**src/rtl/ucsbece154b_mem_arbiter.sv**
```systemverilog
// Three-way memory arbiter: data cache, instruction cache and prefetcher share
// one memory port. Fixed d > i > p priority with prefetcher anti-starvation.
module ucsbece154b_mem_arbiter #(
  parameter int BLOCK_WORDS  = 4,
  parameter int STARVE_LIMIT = 8,
  localparam int WW = $clog2(BLOCK_WORDS),
  localparam int SW = $clog2(STARVE_LIMIT + 1)
) (
  input  logic          clk,
  input  logic          reset,
  input  logic          d_req_i,
  input  logic          d_we_i,
  input  logic [31:0]   d_addr_i,
  input  logic [31:0]   d_wdata_i,
  input  logic          i_req_i,
  input  logic [31:0]   i_addr_i,
  input  logic          p_req_i,
  input  logic [31:0]   p_addr_i,
  output logic          d_gnt_o,
  output logic          i_gnt_o,
  output logic          p_gnt_o,
  output logic          d_done_o,
  output logic          i_done_o,
  output logic          p_done_o,
  output logic [2:0]    rvalid_o,
  output logic [31:0]   rdata_o,
  output logic [WW-1:0] rword_o,
  output logic          mem_req_o,
  output logic          mem_we_o,
  output logic [31:0]   mem_addr_o,
  output logic [31:0]   mem_wdata_o,
  input  logic          mem_ack_i,
  input  logic          mem_rvalid_i,
  input  logic [31:0]   mem_rdata_i,
  output logic          busy_o
);

  typedef enum logic [1:0] {IDLE, ISSUE, READ, DONE} state_t;

  localparam logic [1:0]  OWN_D = 2'd0;
  localparam logic [1:0]  OWN_I = 2'd1;
  localparam logic [1:0]  OWN_P = 2'd2;
  localparam logic [31:0] READ_MASK  = ~(32'(BLOCK_WORDS * 4) - 32'd1);
  localparam logic [31:0] WRITE_MASK = ~32'd3;

  state_t        state, state_n;
  logic [1:0]    owner;
  logic          we_q;
  logic [31:0]   addr_q;
  logic [31:0]   wdata_q;
  logic [WW-1:0] beat_cnt;
  logic [SW-1:0] starve_cnt;
  logic          first_q;

  logic          any_req;
  logic          p_promote;
  logic [1:0]    win;
  logic          win_we;
  logic [31:0]   win_addr;
  logic [31:0]   win_wdata;
  logic [2:0]    owner_oh;
  logic          beat;
  logic [2:0]    gnt_v;
  logic [2:0]    done_v;

  // Winner selection; the prefetcher jumps the queue once it has lost enough times.
  always_comb begin
    any_req   = d_req_i | i_req_i | p_req_i;
    p_promote = p_req_i && (starve_cnt == SW'(STARVE_LIMIT));
    win       = OWN_P;
    if (p_promote)    win = OWN_P;
    else if (d_req_i) win = OWN_D;
    else if (i_req_i) win = OWN_I;
    win_we    = (win == OWN_D) ? d_we_i : 1'b0;
    win_wdata = (win == OWN_D) ? d_wdata_i : 32'd0;
    case (win)
      OWN_D:   win_addr = d_addr_i;
      OWN_I:   win_addr = i_addr_i;
      default: win_addr = p_addr_i;
    endcase
    win_addr = win_addr & (win_we ? WRITE_MASK : READ_MASK);
  end

  always_comb begin
    state_n = state;
    case (state)
      IDLE:  if (any_req) state_n = ISSUE;
      ISSUE: if (mem_ack_i) state_n = we_q ? DONE : READ;
      READ:  if (mem_rvalid_i && beat_cnt == WW'(BLOCK_WORDS - 1)) state_n = DONE;
      DONE:  state_n = IDLE;
      default: state_n = IDLE;
    endcase
  end

  // Every output is forced low while reset is held, not only after the next edge.
  always_comb begin
    owner_oh    = 3'b001 << owner;
    beat        = reset && (state == READ) && mem_rvalid_i;
    mem_req_o   = reset && (state == ISSUE);
    mem_we_o    = mem_req_o && we_q;
    mem_addr_o  = mem_req_o ? addr_q : 32'd0;
    mem_wdata_o = mem_req_o ? wdata_q : 32'd0;
    gnt_v       = (mem_req_o && first_q) ? owner_oh : 3'b000;
    done_v      = (reset && state == DONE) ? owner_oh : 3'b000;
    rvalid_o    = beat ? owner_oh : 3'b000;
    rdata_o     = beat ? mem_rdata_i : 32'd0;
    rword_o     = beat ? beat_cnt : '0;
    busy_o      = reset && (state != IDLE);
    d_gnt_o     = gnt_v[0];
    i_gnt_o     = gnt_v[1];
    p_gnt_o     = gnt_v[2];
    d_done_o    = done_v[0];
    i_done_o    = done_v[1];
    p_done_o    = done_v[2];
  end

  always_ff @(posedge clk) begin
    if (!reset) begin
      state      <= IDLE;
      owner      <= OWN_D;
      we_q       <= 1'b0;
      addr_q     <= 32'd0;
      wdata_q    <= 32'd0;
      beat_cnt   <= '0;
      starve_cnt <= '0;
      first_q    <= 1'b0;
    end else begin
      state   <= state_n;
      first_q <= (state == IDLE) && any_req;
      if (state == IDLE && any_req) begin
        owner    <= win;
        we_q     <= win_we;
        addr_q   <= win_addr;
        wdata_q  <= win_wdata;
        beat_cnt <= '0;
      end else if (beat) begin
        beat_cnt <= beat_cnt + WW'(1);
      end
      if (state == IDLE) begin
        if (any_req && win == OWN_P)
          starve_cnt <= '0;
        else if (!p_req_i)
          starve_cnt <= '0;
        else if (any_req && starve_cnt != SW'(STARVE_LIMIT))
          starve_cnt <= starve_cnt + SW'(1);
      end
    end
  end

endmodule

```
**config.mk**
```make
export PLATFORM = asap7
export DESIGN_NAME = ucsbece154b_mem_arbiter
export DESIGN_NICKNAME = d
export VERILOG_FILES = /design/src/rtl/ucsbece154b_mem_arbiter.sv
export SDC_FILE = /design/constraint.sdc
export NUM_CORES = 1
export LEC_CHECK = 0
export BUFFER_PORTS_ARGS = -buffer_cell BUFx3_ASAP7_75t_R
export CORE_MARGIN = 2
export CORE_UTILIZATION = 46
export CORNER = TC
export CTS_CLUSTER_SIZE = 28
export DETAILED_ROUTE_END_ITERATION = 8
export HOLD_SLACK_MARGIN = 15.0
export PLACE_DENSITY_LB_ADDON = 0.15
export SLEW_MARGIN = 40
export SYNTH_ARGS = -nofsm -noshare
export SYNTH_HDL_FRONTEND = slang
export SYNTH_SLANG_ARGS = --single-unit
```
**constraint.sdc**
```tcl
# times in ps, capacitances in fF
create_clock -name clk -period 335 [get_ports clk]
set_clock_uncertainty 5 [all_clocks]
set_input_delay 33.5 -clock clk [delete_from_list [all_inputs] [get_ports clk]]
set_output_delay 33.5 -clock clk [all_outputs]
set_load 5 [all_outputs]
```
# Yosys cells after proc, flatten, opt, wreduce, memory -nomap -nowiden
# Cells that the tools add are included.
[op_classes]
n_eq_ne = 12
shift = 1
n_lt_le_gt_ge = 0
reduce_logical = 18
bitwise_logic = 4
n_mul = 0
div_mod_pow = 0
mux = 22
add_sub_neg = 2
[op_table]
columns = ["op", "n"]
rows = [
  ["$mux 32", 4],
  ["$pmux 32 s2", 1],
  ["$and 32x32->32", 1],
  ["$mux 4", 4],
  ["$mux 2", 7],
  ["$logic_and 1x1->1", 12],
  ["$mux 3", 3],
  ["$eq 2x2->1 const B", 4],
  ["$pmux 2 s4", 1],
  ["$ne 2x2->1 const B", 3],
  ["$add 4x1->4 const B", 1],
  ["$eq 2x1->1 const B", 2],
  ["$eq 4x4->1 const B", 1],
  ["$logic_not 2->1", 2],
  ["$ne 4x4->1 const B", 1],
  ["$ne 3x1->1 const B", 1],
  ["$reduce_and 3->1", 1],
  ["$shl 1x2->3 const A", 1],
  ["$add 2x1->2 const B", 1],
  ["$mux 1", 2],
  ["$or 1x1->1", 2],
  ["$reduce_and 2->1", 1],
  ["$reduce_bool 2->1", 1],
  ["$reduce_or 2->1", 1],
  ["$not 1->1", 1],
]
[totals]
out_inout_bits = 110
ram_bits = 0
n_memories = 0
input_bits = 168
register_bits = 76
latch_bits = 0
mem_bits_ro = 0

# Logic depth before layout (Yosys ltp)
# Gate-level depths: netlist of run 1.
[depth]
ltp_word = 7
ltp_mapped = 7
depth_no_buf = 4

# Worst setup path before layout of run 1
# OpenSTA, ideal clock, no wires.
[synth_timing]
kind = "flip-flop to output port"
from = "register state[1]"
to = "output port mem_addr_o[10]"
path_buffers = 2
slack_ps = 55.9
stages_incl_launch_ff = 7
t_arrival_ps = 240.6
cell_sequence = "DFFHQNx1 > INVx1 > OR3x1 > INVx1 > BUFx2 > BUFx2 > AND2x2"
[synth_between]
elab_chain_cells = 3
[synth_lines]
columns = ["element", "line", "rtl"]
rows = [
  ["start: declaration", "46", "state_t state, state_n;"],
  ["start signal: assignment", "128", "state <= state_n;"],
  ["$eq 2x1->1", "99", "mem_req_o = reset && (state == ISSUE);"],
  ["$logic_and 1x1->1", "99", ""],
  ["$mux 32", "101", "mem_addr_o = mem_req_o ? addr_q : 32'd0;"],
  ["end: declaration", "30", "output logic [31:0] mem_addr_o,"],
]
# No other way between the ends.

# Final worst setup path of run 1
[layout_timing]
from = "register state[1]"
to = "output port mem_wdata_o[13]"
[layout_between]
elab_chain_cells = 3
[layout_lines]
columns = ["element", "line", "rtl"]
rows = [
  ["$eq 2x1->1", "99", ""],
  ["$logic_and 1x1->1", "99", ""],
  ["$mux 32", "102", "mem_wdata_o = mem_req_o ? wdata_q : 32'd0;"],
  ["end: declaration", "31", "output logic [31:0] mem_wdata_o,"],
]
# No other way between the ends.

==> impl_metrics.env, run 1 <==
export IMPL_required_worst_endpoint_ps=297
export IMPL_grt_pass1_wl_um=3330
export IMPL_drc_errors=0
export IMPL_grt_util_m4=0.0715
export IMPL_area_grow_syn2layout_pct=64.2
export IMPL_place_ws_ps=57.9
export IMPL_initial_core_util=0.476
export IMPL_crit_path_cell_trace="INVx1 > OR3x1 > INVx3 > BUFx6f > BUFx3 > AND2x2 > BUFx3"
export IMPL_timing_critical_path_slowest_cell_delay_ps=58
export IMPL_switching_share=0.292
export IMPL_m3_wirelength_um=1030
export IMPL_drt_first_iter_violations=259
export IMPL_p_comb_frac=0.293
export IMPL_netlist_instances=500
export IMPL_detail_route_first_pass_iterations=4
export IMPL_clk_pin_slew_worst_paths_ps=27
export IMPL_ys_ff_latch=74
export IMPL_gr_total_overflow=0
export IMPL_std_cell_rows=41
export IMPL_via_count=6645
export IMPL_die_height_um=15.4
export IMPL_portion_of_the_post_synthesis_area_used_by_sequential_elements=0.363
export IMPL_numCtsBuffers=9
export IMPL_wirelength_um=2290
export IMPL_layout_common_cells="279 x BUFx3_ASAP7_75t_R, 164 x BUFx2_ASAP7_75t_R, 128 x AND2x2_ASAP7_75t_R"
export IMPL_timing_final_max_slew_violations=0
export IMPL_worst_slack_ps=8.22
export IMPL_maximum_net_fanout_on_the_critical_path=6
export IMPL_synth_area_um2=59.5
export IMPL_route_antenna_remaining_nets=0
export IMPL_design_power_total_uw=709
export IMPL_hold_path_class="in -> reg"
export IMPL_first_global_vias=6432
export IMPL_fp_dieArea_um2=236
export IMPL_grt_m3_usage=0.218
export IMPL_n_antenna_cell=0
export IMPL_critical_path_reg2reg_startpoint="state[0]$_SDFFE_PN0P_"
export IMPL_min_period_over_period=0.975
export IMPL_hold_worst_slack_ps=17.9
export IMPL_drive_gt1_frac=0.712
export IMPL_num_fill_cells=574
export IMPL_detailroute_wirelength_m4_um=408
export IMPL_clock_latency_on_the_worst_skew_pair_ps=66
export IMPL_grt_busiest_layer="M3"
export IMPL_cp_start_kind="flip-flop"
export IMPL_worst_endpoint_arrival_ps=288
export IMPL_setup_viol=0
export IMPL_max_slew_margin_rel=0.590
export IMPL_cts_max_level=3
export IMPL_power_density_cell_area_mw_per_mm2=7250
export IMPL_ioPinCount=278
export IMPL_chipWidth_um=15.4
export IMPL_fmaxAchievable_mhz=3060
export IMPL_post_drt_via_cell_ratio=6.64
export IMPL_placeableCoreArea_um2=125
export IMPL_final_hold_viol_count=0
export IMPL_place_port_buffers=265
export IMPL_layout_commonest_cell="BUFx3_ASAP7_75t_R"
export IMPL_cell_internal_power_uw=502
export IMPL_post_route_util=0.782
export IMPL_critical_path_class="reg -> out"
export IMPL_worst_path_max_delay_cell="DFFHQNx1_ASAP7_75t_R"
export IMPL_avgSynthCellArea_um2=0.119
export IMPL_run_status="finished clean"
export IMPL_clock_tree_buffer_depth=2
export IMPL_max_cap_violations=0
export IMPL_multi_input_area_um2=30.4
export IMPL_pwr_share_seq=0.422
export IMPL_cellLeakagePower_nw=108
export IMPL_grt_util_all_layers=0.112
export IMPL_wire_length_per_cell_um=2.29
export IMPL_critical_path_most_common_cell="BUFx3_ASAP7_75t_R"
export IMPL_post_route_min_period_ps=327
export IMPL_footprint_of_the_flip_flops_and_latches_um2=21.6
export IMPL_tns_ps=0
export IMPL_cts_sinks=74
export IMPL_synth_cell_types=27
export IMPL_place_hpwl_um=1560
export IMPL_power_clock_fraction=0.285
export IMPL_hp_start="d_wdata_i[30]"
export IMPL_grt_max_degree=56
export IMPL_worstMarginPinSlew_ps=131
export IMPL_root_buffer="BUFx4_ASAP7_75t_R"
export IMPL_synthesis_yosys_warnings=1
export IMPL_design_final_nets=1082
export IMPL_worst_setup_path_startpoint="state[1]$_SDFFE_PN0P_"
export IMPL_m2_routed_length_um=628
export IMPL_grtUsagem2=0.202
export IMPL_power_net_switching_uw=207
export IMPL_tritoncts="done"
export IMPL_sort_of_element_at_the_end_of_the_critical_path="primary output"
export IMPL_place_congestion=0.559
export IMPL_peakVddDrop_mv=5.01
-- worst paths after layout --
kind | end | slack [ps] | cells past startpoint
max | mem_wdata_o[13] | 8 | 7
min | wdata_q[30]$_SDFFE_PN0P_ | 18 | 4
max reg2reg | wdata_q[27]$_SDFFE_PN0P_ | 19 | 7
min reg2reg | wdata_q[20]$_SDFFE_PN0P_ | 58 | 2
-- power by group through the flow --
stage	combinational (mW)	sequential, mW	clock (mW)
5_1_grt	0.216	0.300	0.211
6_report	0.208	0.299	0.202
4_1_cts	0.200	0.299	0.204
3_5_place_dp	0.166	0.311	0
2_1_floorplan	0.107	0.309	0
3_3_place_gp	0.165	0.310	0
-- area by class of cell --
cell class                      count  area share
Sequential cell                    74       0.221
Timing Repair Buffer              449       0.383
Clock inverter                      5     0.00731
Tie cell                            2    0.000895
Inverter                           82      0.0371
Clock buffer                       11      0.0151
Tap cell                           82      0.0245
Multi-Input combinational cell    296       0.311
-- synthesized netlist by cell type (all sizes together) --
cell type | n | area [um^2]
AO21 | 5 | 0.437
BUF | 47 | 3.86
DFFHQN | 74 | 21.6
AND5 | 2 | 0.233
AO221 | 28 | 4.34
OA21 | 3 | 0.306
OA31 | 1 | 0.219
OA211 | 29 | 3.38
OR4 | 4 | 0.437
NAND2 | 5 | 0.496
AOI21 | 1 | 0.117
OR3 | 3 | 0.262
AND4 | 3 | 0.306
XNOR2 | 2 | 0.321
OR2 | 1 | 0.0875
TIELO | 1 | 0.0437
AND3 | 41 | 3.59
INV | 82 | 3.60
AO32 | 39 | 4.55
AND2 | 129 | 11.3
-- kinds of logic (layout without fill, tap and decap cells) --
kind of cell	Yosys count	after routing	share of synthesized area
simple gates	188	188	0.281
buf+inv	129	547	0.125
compound gates	106	106	0.224
flops	74	74	0.363
xor+xnor	2	2	0.00539
other cells	1	2	0.000735
-- per-layer routing --
layer,vias to the layer above,share of wire
M7,-,0
M6,0,0
M5,2,0.10
M4,168,0.18
M3,716,0.45
M2,3226,0.27
M1,2533,-
-- metrics by stage --
step / cells / area, um^2
2_1_floorplan: 501 / 59.6
3_3_place_gp: 815 / 82.7
3_5_place_dp: 815 / 82.7
4_1_cts: 988 / 96.5
5_1_grt: 1001 / 97.7
6_report: 1001 / 97.7
-- worst max-delay path, delay by kind of cell (launching register included) --
kind                   cells  cell delay (ps)
and+or+nand+nor            2               59
DFF                        1               58
buffers and inverters      5              102
-- sequential cells by signal (all words and copies together), names as in the netlist --
| name | count |
|---|---|
| wdata_q | 32 |
| owner | 2 |
| addr_q | 30 |
| beat_cnt | 2 |
| starve_cnt | 4 |
| state | 2 |
| first_q | 1 |
| we_q | 1 |
-- repair_timing --
item | CTS | global route
endpoints found under the setup margin | 90 | 89
setup buffers | 2 | 4
endpoints found under the hold margin | 69 | 9
hold buffers | 155 | 9
resized for setup | 3 | 4
pin swaps | 0 | 0
No activity file was read; power rests on OpenSTA's default activity.
==> run 2, diff against run 1 <==
CORE_UTILIZATION = 41   (was 46)
clock period = 270 ps   (was 335 ps; I/O delays follow)
==> run 2 against run 1 <==
Compared with the run above: the run now ends with setup timing unresolved; clock power is 25% higher; via count is 5.1% higher; combinational power is 44% higher; first-iteration DRC count is 19% lower; clock-buffer cell count is 2 higher; wire length is 11% higher; critical path depth stayed put; flip-flop and latch count stayed put; total power is 30% higher; setup slack worse by 55 ps; largest power group unchanged.
==> impl_metrics.env, run 2 (synthesis results as in run 1) <==
export IMPL_worst_r2r_cell_count=7
export IMPL_cts_max_level=3
export IMPL_sort_of_element_at_the_end_of_the_critical_path="primary output"
export IMPL_drive_gt1_frac=0.729
export IMPL_worst_endpoint_arrival_ps=285
export IMPL_hold_end="addr_q[15]$_SDFFE_PN0P_"
export IMPL_chipWidth_um=16.0
export IMPL_critical_path_class="reg -> out"
export IMPL_layout_commonest_cell="BUFx3_ASAP7_75t_R"
export IMPL_std_cell_rows=44
export IMPL_place_port_buffers=265
export IMPL_route_antenna_remaining_nets=0
export IMPL_worst_slack_ps=-46.6
export IMPL_root_buffer="BUFx4_ASAP7_75t_R"
export IMPL_failed_checks="setup timing"
export IMPL_max_slew_margin_rel=0.745
export IMPL_drc_errors=0
export IMPL_initial_core_util=0.418
export IMPL_grt_max_degree=38
export IMPL_first_global_vias=6542
export IMPL_hold_path_cell_count=4
export IMPL_peakVddDrop_mv=3.30
export IMPL_place_congestion=0.579
export IMPL_wire_length_per_cell_um=2.43
export IMPL_rsz_0062_raised_after_global_routing="yes"
export IMPL_fp_dieArea_um2=258
export IMPL_drt_first_iter_violations=211
export IMPL_largest_register="wdata_q"
export IMPL_ioPinCount=278
export IMPL_grt_pass1_wl_um=3540
export IMPL_layout_common_cells="207 x BUFx3_ASAP7_75t_R, 173 x BUFx2_ASAP7_75t_R, 90 x AND2x2_ASAP7_75t_R"
export IMPL_cp_start_kind="flip-flop"
export IMPL_post_route_min_period_ps=317
export IMPL_n_antenna_cell=0
export IMPL_wirelength_um=2540
export IMPL_place_ws_ps=11.8
export IMPL_design_final_nets=1120
export IMPL_required_worst_endpoint_ps=238
export IMPL_hp_start="p_addr_i[15]"
export IMPL_tns_ps=-4310
export IMPL_design_power_total_uw=924
export IMPL_cellLeakagePower_nw=138
export IMPL_numCtsBuffers=9
export IMPL_clk_pin_slew_worst_paths_ps=26
export IMPL_top_flop_regs="wdata_q x32, addr_q x30, starve_cnt x4"
export IMPL_power_density_cell_area_mw_per_mm2=8420
export IMPL_run_status="finished, violations left"
export IMPL_post_drt_via_cell_ratio=6.69
export IMPL_grt_util_all_layers=0.108
export IMPL_cts_sinks=74
export IMPL_placedCellCount=827
export IMPL_maximum_net_fanout_on_the_critical_path=4
export IMPL_via_count=6983
export IMPL_critical_path_reg2reg_startpoint="state[0]$_SDFFE_PN0P_"
export IMPL_die_height_um=16.0
export IMPL_place_hpwl_um=1600
export IMPL_min_period_over_period=1.17
export IMPL_area_grow_syn2layout_pct=84.3
export IMPL_clock_latency_on_the_worst_skew_pair_ps=65
export IMPL_setup_viol=123
export IMPL_detail_route_first_pass_iterations=4
export IMPL_fmaxAchievable_mhz=3160
export IMPL_placeableCoreArea_um2=142
export IMPL_r2r_slack_ps=-5
export IMPL_gr_total_overflow=0
export IMPL_tritoncts="done"
export IMPL_max_cap_violations=0
export IMPL_hold_path_class="in -> reg"
export IMPL_timing_final_max_slew_violations=0
export IMPL_largest_register_ff_count=32
export IMPL_clock_tree_buffer_depth=2
export IMPL_worstMarginPinSlew_ps=81.7
export IMPL_final_cells=1044
export IMPL_final_hold_viol_count=0
export IMPL_crit_reg2reg_capture="wdata_q[20]$_SDFFE_PN0P_"
## run 2: changes by cell type in the layout (fill, tap and decap cells not counted), moves of 9 or more
| cell | before | now |
|---|---|---|
| AND2x2_ASAP7_75t_R | 128 | 90 |
| AND2x4_ASAP7_75t_R | 1 | 39 |
| BUFx2_ASAP7_75t_R | 164 | 173 |
| BUFx3_ASAP7_75t_R | 279 | 207 |
| BUFx4f_ASAP7_75t_R | 1 | 14 |
| BUFx6f_ASAP7_75t_R | 4 | 86 |
## run 2: timing repair
item,CTS,global route
endpoints found under the setup margin,107,163
hold buffers,170,3
pin swaps,6,12
setup buffers,7,12
hold endpoints to repair,70,3
cloned,3,8
gates resized for setup,142,98
## run 2: layout make-up
class | instances | area [um^2]
timing repair buffer | 487 | 46.7
fill | 597 | 32.7
tap | 88 | 2.57
clock buffer | 13 | 1.79
clock inverter | 2 | 0.175
sequential | 74 | 21.6
multi-input combinational | 296 | 33.1
tie | 2 | 0.0875
inverter | 82 | 3.65
## run 2: per-stage QoR
stage / util / instance area, um^2 / hold WS [ps]
2_1_floorplan: - / 59.6 / 32.4
5_1_grt: 0.770 / 110 / 15.0
3_5_place_dp: 0.587 / 83.6 / 48.8
6_report: 0.770 / 110 / 17.1
3_3_place_gp: 0.587 / 83.6 / 48.5
4_1_cts: 0.727 / 104 / 15.2
## run 2: routing by layer
metal  track usage  vias to the layer above  wire, um
M3           0.207                      608      1170
M1               -                     2608         -
M4          0.0585                      183       335
M6               0                        0         0
M5          0.0671                        0       249
M7               0                        -         0
M2           0.198                     3584       785
## run 2: worst max path at each step
| stage | from | end | slack [ps] | cells after the start |
|---|---|---|---|---|
| detailed placement | starve_cnt[2]$_SDFFE_PN0P_ | addr_q[13]$_SDFFE_PN0P_ | 12 | 5 |
| CTS | state[1]$_SDFFE_PN0P_ | mem_wdata_o[14] | -39 | 6 |
| global placement | starve_cnt[2]$_SDFFE_PN0P_ | addr_q[12]$_SDFFE_PN0P_ | 12 | 5 |
| global route | state[1]$_SDFFE_PN0P_ | rdata_o[0] | -55 | 7 |
| finish | state[1]$_SDFFE_PN0P_ | rdata_o[0] | -47 | 7 |
| floorplan | state[1]$_SDFFE_PN0P_ | mem_addr_o[10] | 6 | 6 |
## run 2: worst max-delay path, stage by stage (launching register included)
cell                  delay [ps]
DFFHQNx1_ASAP7_75t_R          61
INVx2_ASAP7_75t_R             14
BUFx3_ASAP7_75t_R             20
AND4x2_ASAP7_75t_R            39
BUFx6f_ASAP7_75t_R            24
BUFx6f_ASAP7_75t_R            21
AND2x4_ASAP7_75t_R            19
BUFx6f_ASAP7_75t_R            18
## run 2: report_power, final
part / internal (mW) / switching [mW] / leakage (nW) / total (mW)
Combinational: 0.174 / 0.126 / 119 / 0.300
Clock: 0.129 / 0.123 / 2.58 / 0.252
Sequential: 0.361 / 0.00948 / 16.6 / 0.371
==> run 3, diff against run 2 <==
CORE_UTILIZATION = 30   (was 41)
clock period = 260 ps   (was 270 ps; I/O delays follow)
==> run 3 against run 2 <==
Compared with the run above: the run still ends with setup timing unresolved; sequential power increased by 4%; flip-flop and latch count unchanged; final cell count increased by 2.6%; combinational power decreased by 1%; worst hold slack improved by 2.0 ps; clock power decreased by 4%; critical path depth decreased by 1; sequential share of layout area increased by 0.47 points; critical path type unchanged; highest routed layer unchanged.
==> impl_metrics.env, run 3 (synthesis results as in run 1) <==
export IMPL_grt_util_all_layers=0.0856
export IMPL_setup_viol=159
export IMPL_critical_path_class="reg -> out"
export IMPL_run_status="finished, violations left"
export IMPL_cp_start_kind="flip-flop"
export IMPL_die_height_um=18.1
export IMPL_place_port_buffers=265
export IMPL_ioPinCount=278
export IMPL_drt_first_iter_violations=213
export IMPL_grt_pass1_wl_um=3540
export IMPL_worst_path_max_delay_cell="DFFHQNx1_ASAP7_75t_R"
export IMPL_final_hold_viol_count=0
export IMPL_post_route_util=0.556
export IMPL_place_ws_ps=10.1
export IMPL_drive_gt1_frac=0.731
export IMPL_chipWidth_um=18.1
export IMPL_clock_latency_on_the_worst_skew_pair_ps=65
export IMPL_area_grow_syn2layout_pct=79.8
export IMPL_largest_register="wdata_q"
export IMPL_design_final_nets=1133
export IMPL_cts_sinks=74
export IMPL_tritoncts="done"
export IMPL_top_flop_regs="wdata_q x32, addr_q x30, starve_cnt x4"
export IMPL_layout_commonest_cell="BUFx3_ASAP7_75t_R"
export IMPL_std_cell_rows=51
export IMPL_clk_pin_slew_worst_paths_ps=25
export IMPL_power_density_cell_area_mw_per_mm2=8610
export IMPL_post_route_min_period_ps=318
export IMPL_cts_max_level=3
export IMPL_critPathTopFamily="buffers and inverters"
export IMPL_numCtsBuffers=9
export IMPL_hold_path_class="in -> reg"
export IMPL_failed_checks="setup timing"
export IMPL_detail_route_first_pass_iterations=4
export IMPL_crit_path_cell_trace="INVx2 > OR3x1 > INVx3 > BUFx12f > AND2x2 > BUFx4f"
export IMPL_worst_slack_ps=-57.6
export IMPL_place_congestion=0.579
export IMPL_root_buffer="BUFx4_ASAP7_75t_R"
export IMPL_worstMarginPinSlew_ps=80.4
export IMPL_required_worst_endpoint_ps=229
export IMPL_max_slew_margin_rel=0.749
export IMPL_num_fill_cells=946
export IMPL_route_antenna_remaining_nets=0
export IMPL_max_cap_violations=0
export IMPL_fp_dieArea_um2=327
export IMPL_sort_of_element_at_the_end_of_the_critical_path="primary output"
export IMPL_rsz_0062_raised_after_global_routing="yes"
export IMPL_fmaxAchievable_mhz=3150
export IMPL_largest_register_ff_count=32
export IMPL_hold_worst_slack_ps=19.1
export IMPL_gr_total_overflow=0
export IMPL_maximum_net_fanout_on_the_critical_path=26
export IMPL_grt_max_degree=38
export IMPL_peakVddDrop_mv=2.99
export IMPL_layout_common_cells="226 x BUFx3_ASAP7_75t_R, 195 x BUFx2_ASAP7_75t_R, 104 x AND2x2_ASAP7_75t_R"
export IMPL_min_period_over_period=1.22
export IMPL_placeableCoreArea_um2=193
export IMPL_place_hpwl_um=1730
export IMPL_clock_tree_buffer_depth=2
export IMPL_first_global_vias=6415
export IMPL_timing_critical_path_slowest_cell_delay_ps=62
export IMPL_initial_core_util=0.309
export IMPL_cellLeakagePower_nw=125
export IMPL_post_drt_via_cell_ratio=6.34
export IMPL_crit_buf_inv=4
export IMPL_wirelength_um=2480
export IMPL_timing_final_max_slew_violations=0
export IMPL_wire_length_per_cell_um=2.32
export IMPL_drc_errors=0
export IMPL_via_count=6790
export IMPL_n_antenna_cell=0
export IMPL_worst_endpoint_arrival_ps=287
-- run 3: metal layers --
| layer | wire length (um) | global-route usage | vias up |
|---|---|---|---|
| M7 | 0 | 0 | - |
| M6 | 0 | 0 | 0 |
| M5 | 231 | 0.0454 | 0 |
| M4 | 352 | 0.0539 | 174 |
| M3 | 1070 | 0.160 | 549 |
| M2 | 830 | 0.164 | 3433 |
| M1 | - | - | 2634 |
-- run 3: layout make-up --
type	count	area, um^2	area share
clock buffer	10	1.36	0.0127
clock inverter	5	0.437	0.00409
inverter	82	3.65	0.0341
multi-input combinational	296	32.1	0.300
sequential	74	21.6	0.202
tap	102	2.97	0.0278
tie	2	0.0875	0.000817
timing repair buffer	500	44.9	0.419
-- run 3: final timing paths --
path                                               start                        to  slack, ps  cells after the start
worst min register to register  wdata_q[14]$_SDFFE_PN0P_  wdata_q[14]$_SDFFE_PN0P_         58                      2
worst min-delay path                        p_addr_i[28]   addr_q[28]$_SDFFE_PN0P_         19                      4
worst max-delay path               state[1]$_SDFFE_PN0P_            mem_wdata_o[8]        -58                      6
worst max register to register     state[0]$_SDFFE_PN0P_   addr_q[28]$_SDFFE_PN0P_         -8                      7
-- run 3: through the flow --
stage | power [mW] | std cells | instance area [um^2] | TNS [ps]
2_1_floorplan | 0.537 | 501 | 59.6 | -174
3_3_place_gp | 0.621 | 846 | 84.7 | 0
3_5_place_dp | 0.624 | 846 | 84.7 | 0
4_1_cts | 0.911 | 1041 | 102 | -5460
5_1_grt | 0.951 | 1071 | 107 | -6891
6_report | 0.922 | 1071 | 107 | -5485
-- run 3: tightest hold or removal path: stages --
cell and delay (ps):
BUFx2_ASAP7_75t_R 15, BUFx3_ASAP7_75t_R 16, BUFx2_ASAP7_75t_R 17, AO221x2_ASAP7_75t_R 29
-- run 3: power breakdown --
group | internal (mW) | switching (mW)
Sequential | 0.375 | 0.00937
Clock | 0.110 | 0.131
Combinational | 0.172 | 0.124
Total | 0.657 | 0.264
-- run 3: repair_timing --
item,4_1_cts,5_1_grt
hold endpoints to repair,71,22
gates cloned,2,3
resized for setup,65,66
pin swaps,7,12
hold buffers,174,20
setup buffers,4,7
endpoints found under the setup margin,108,162
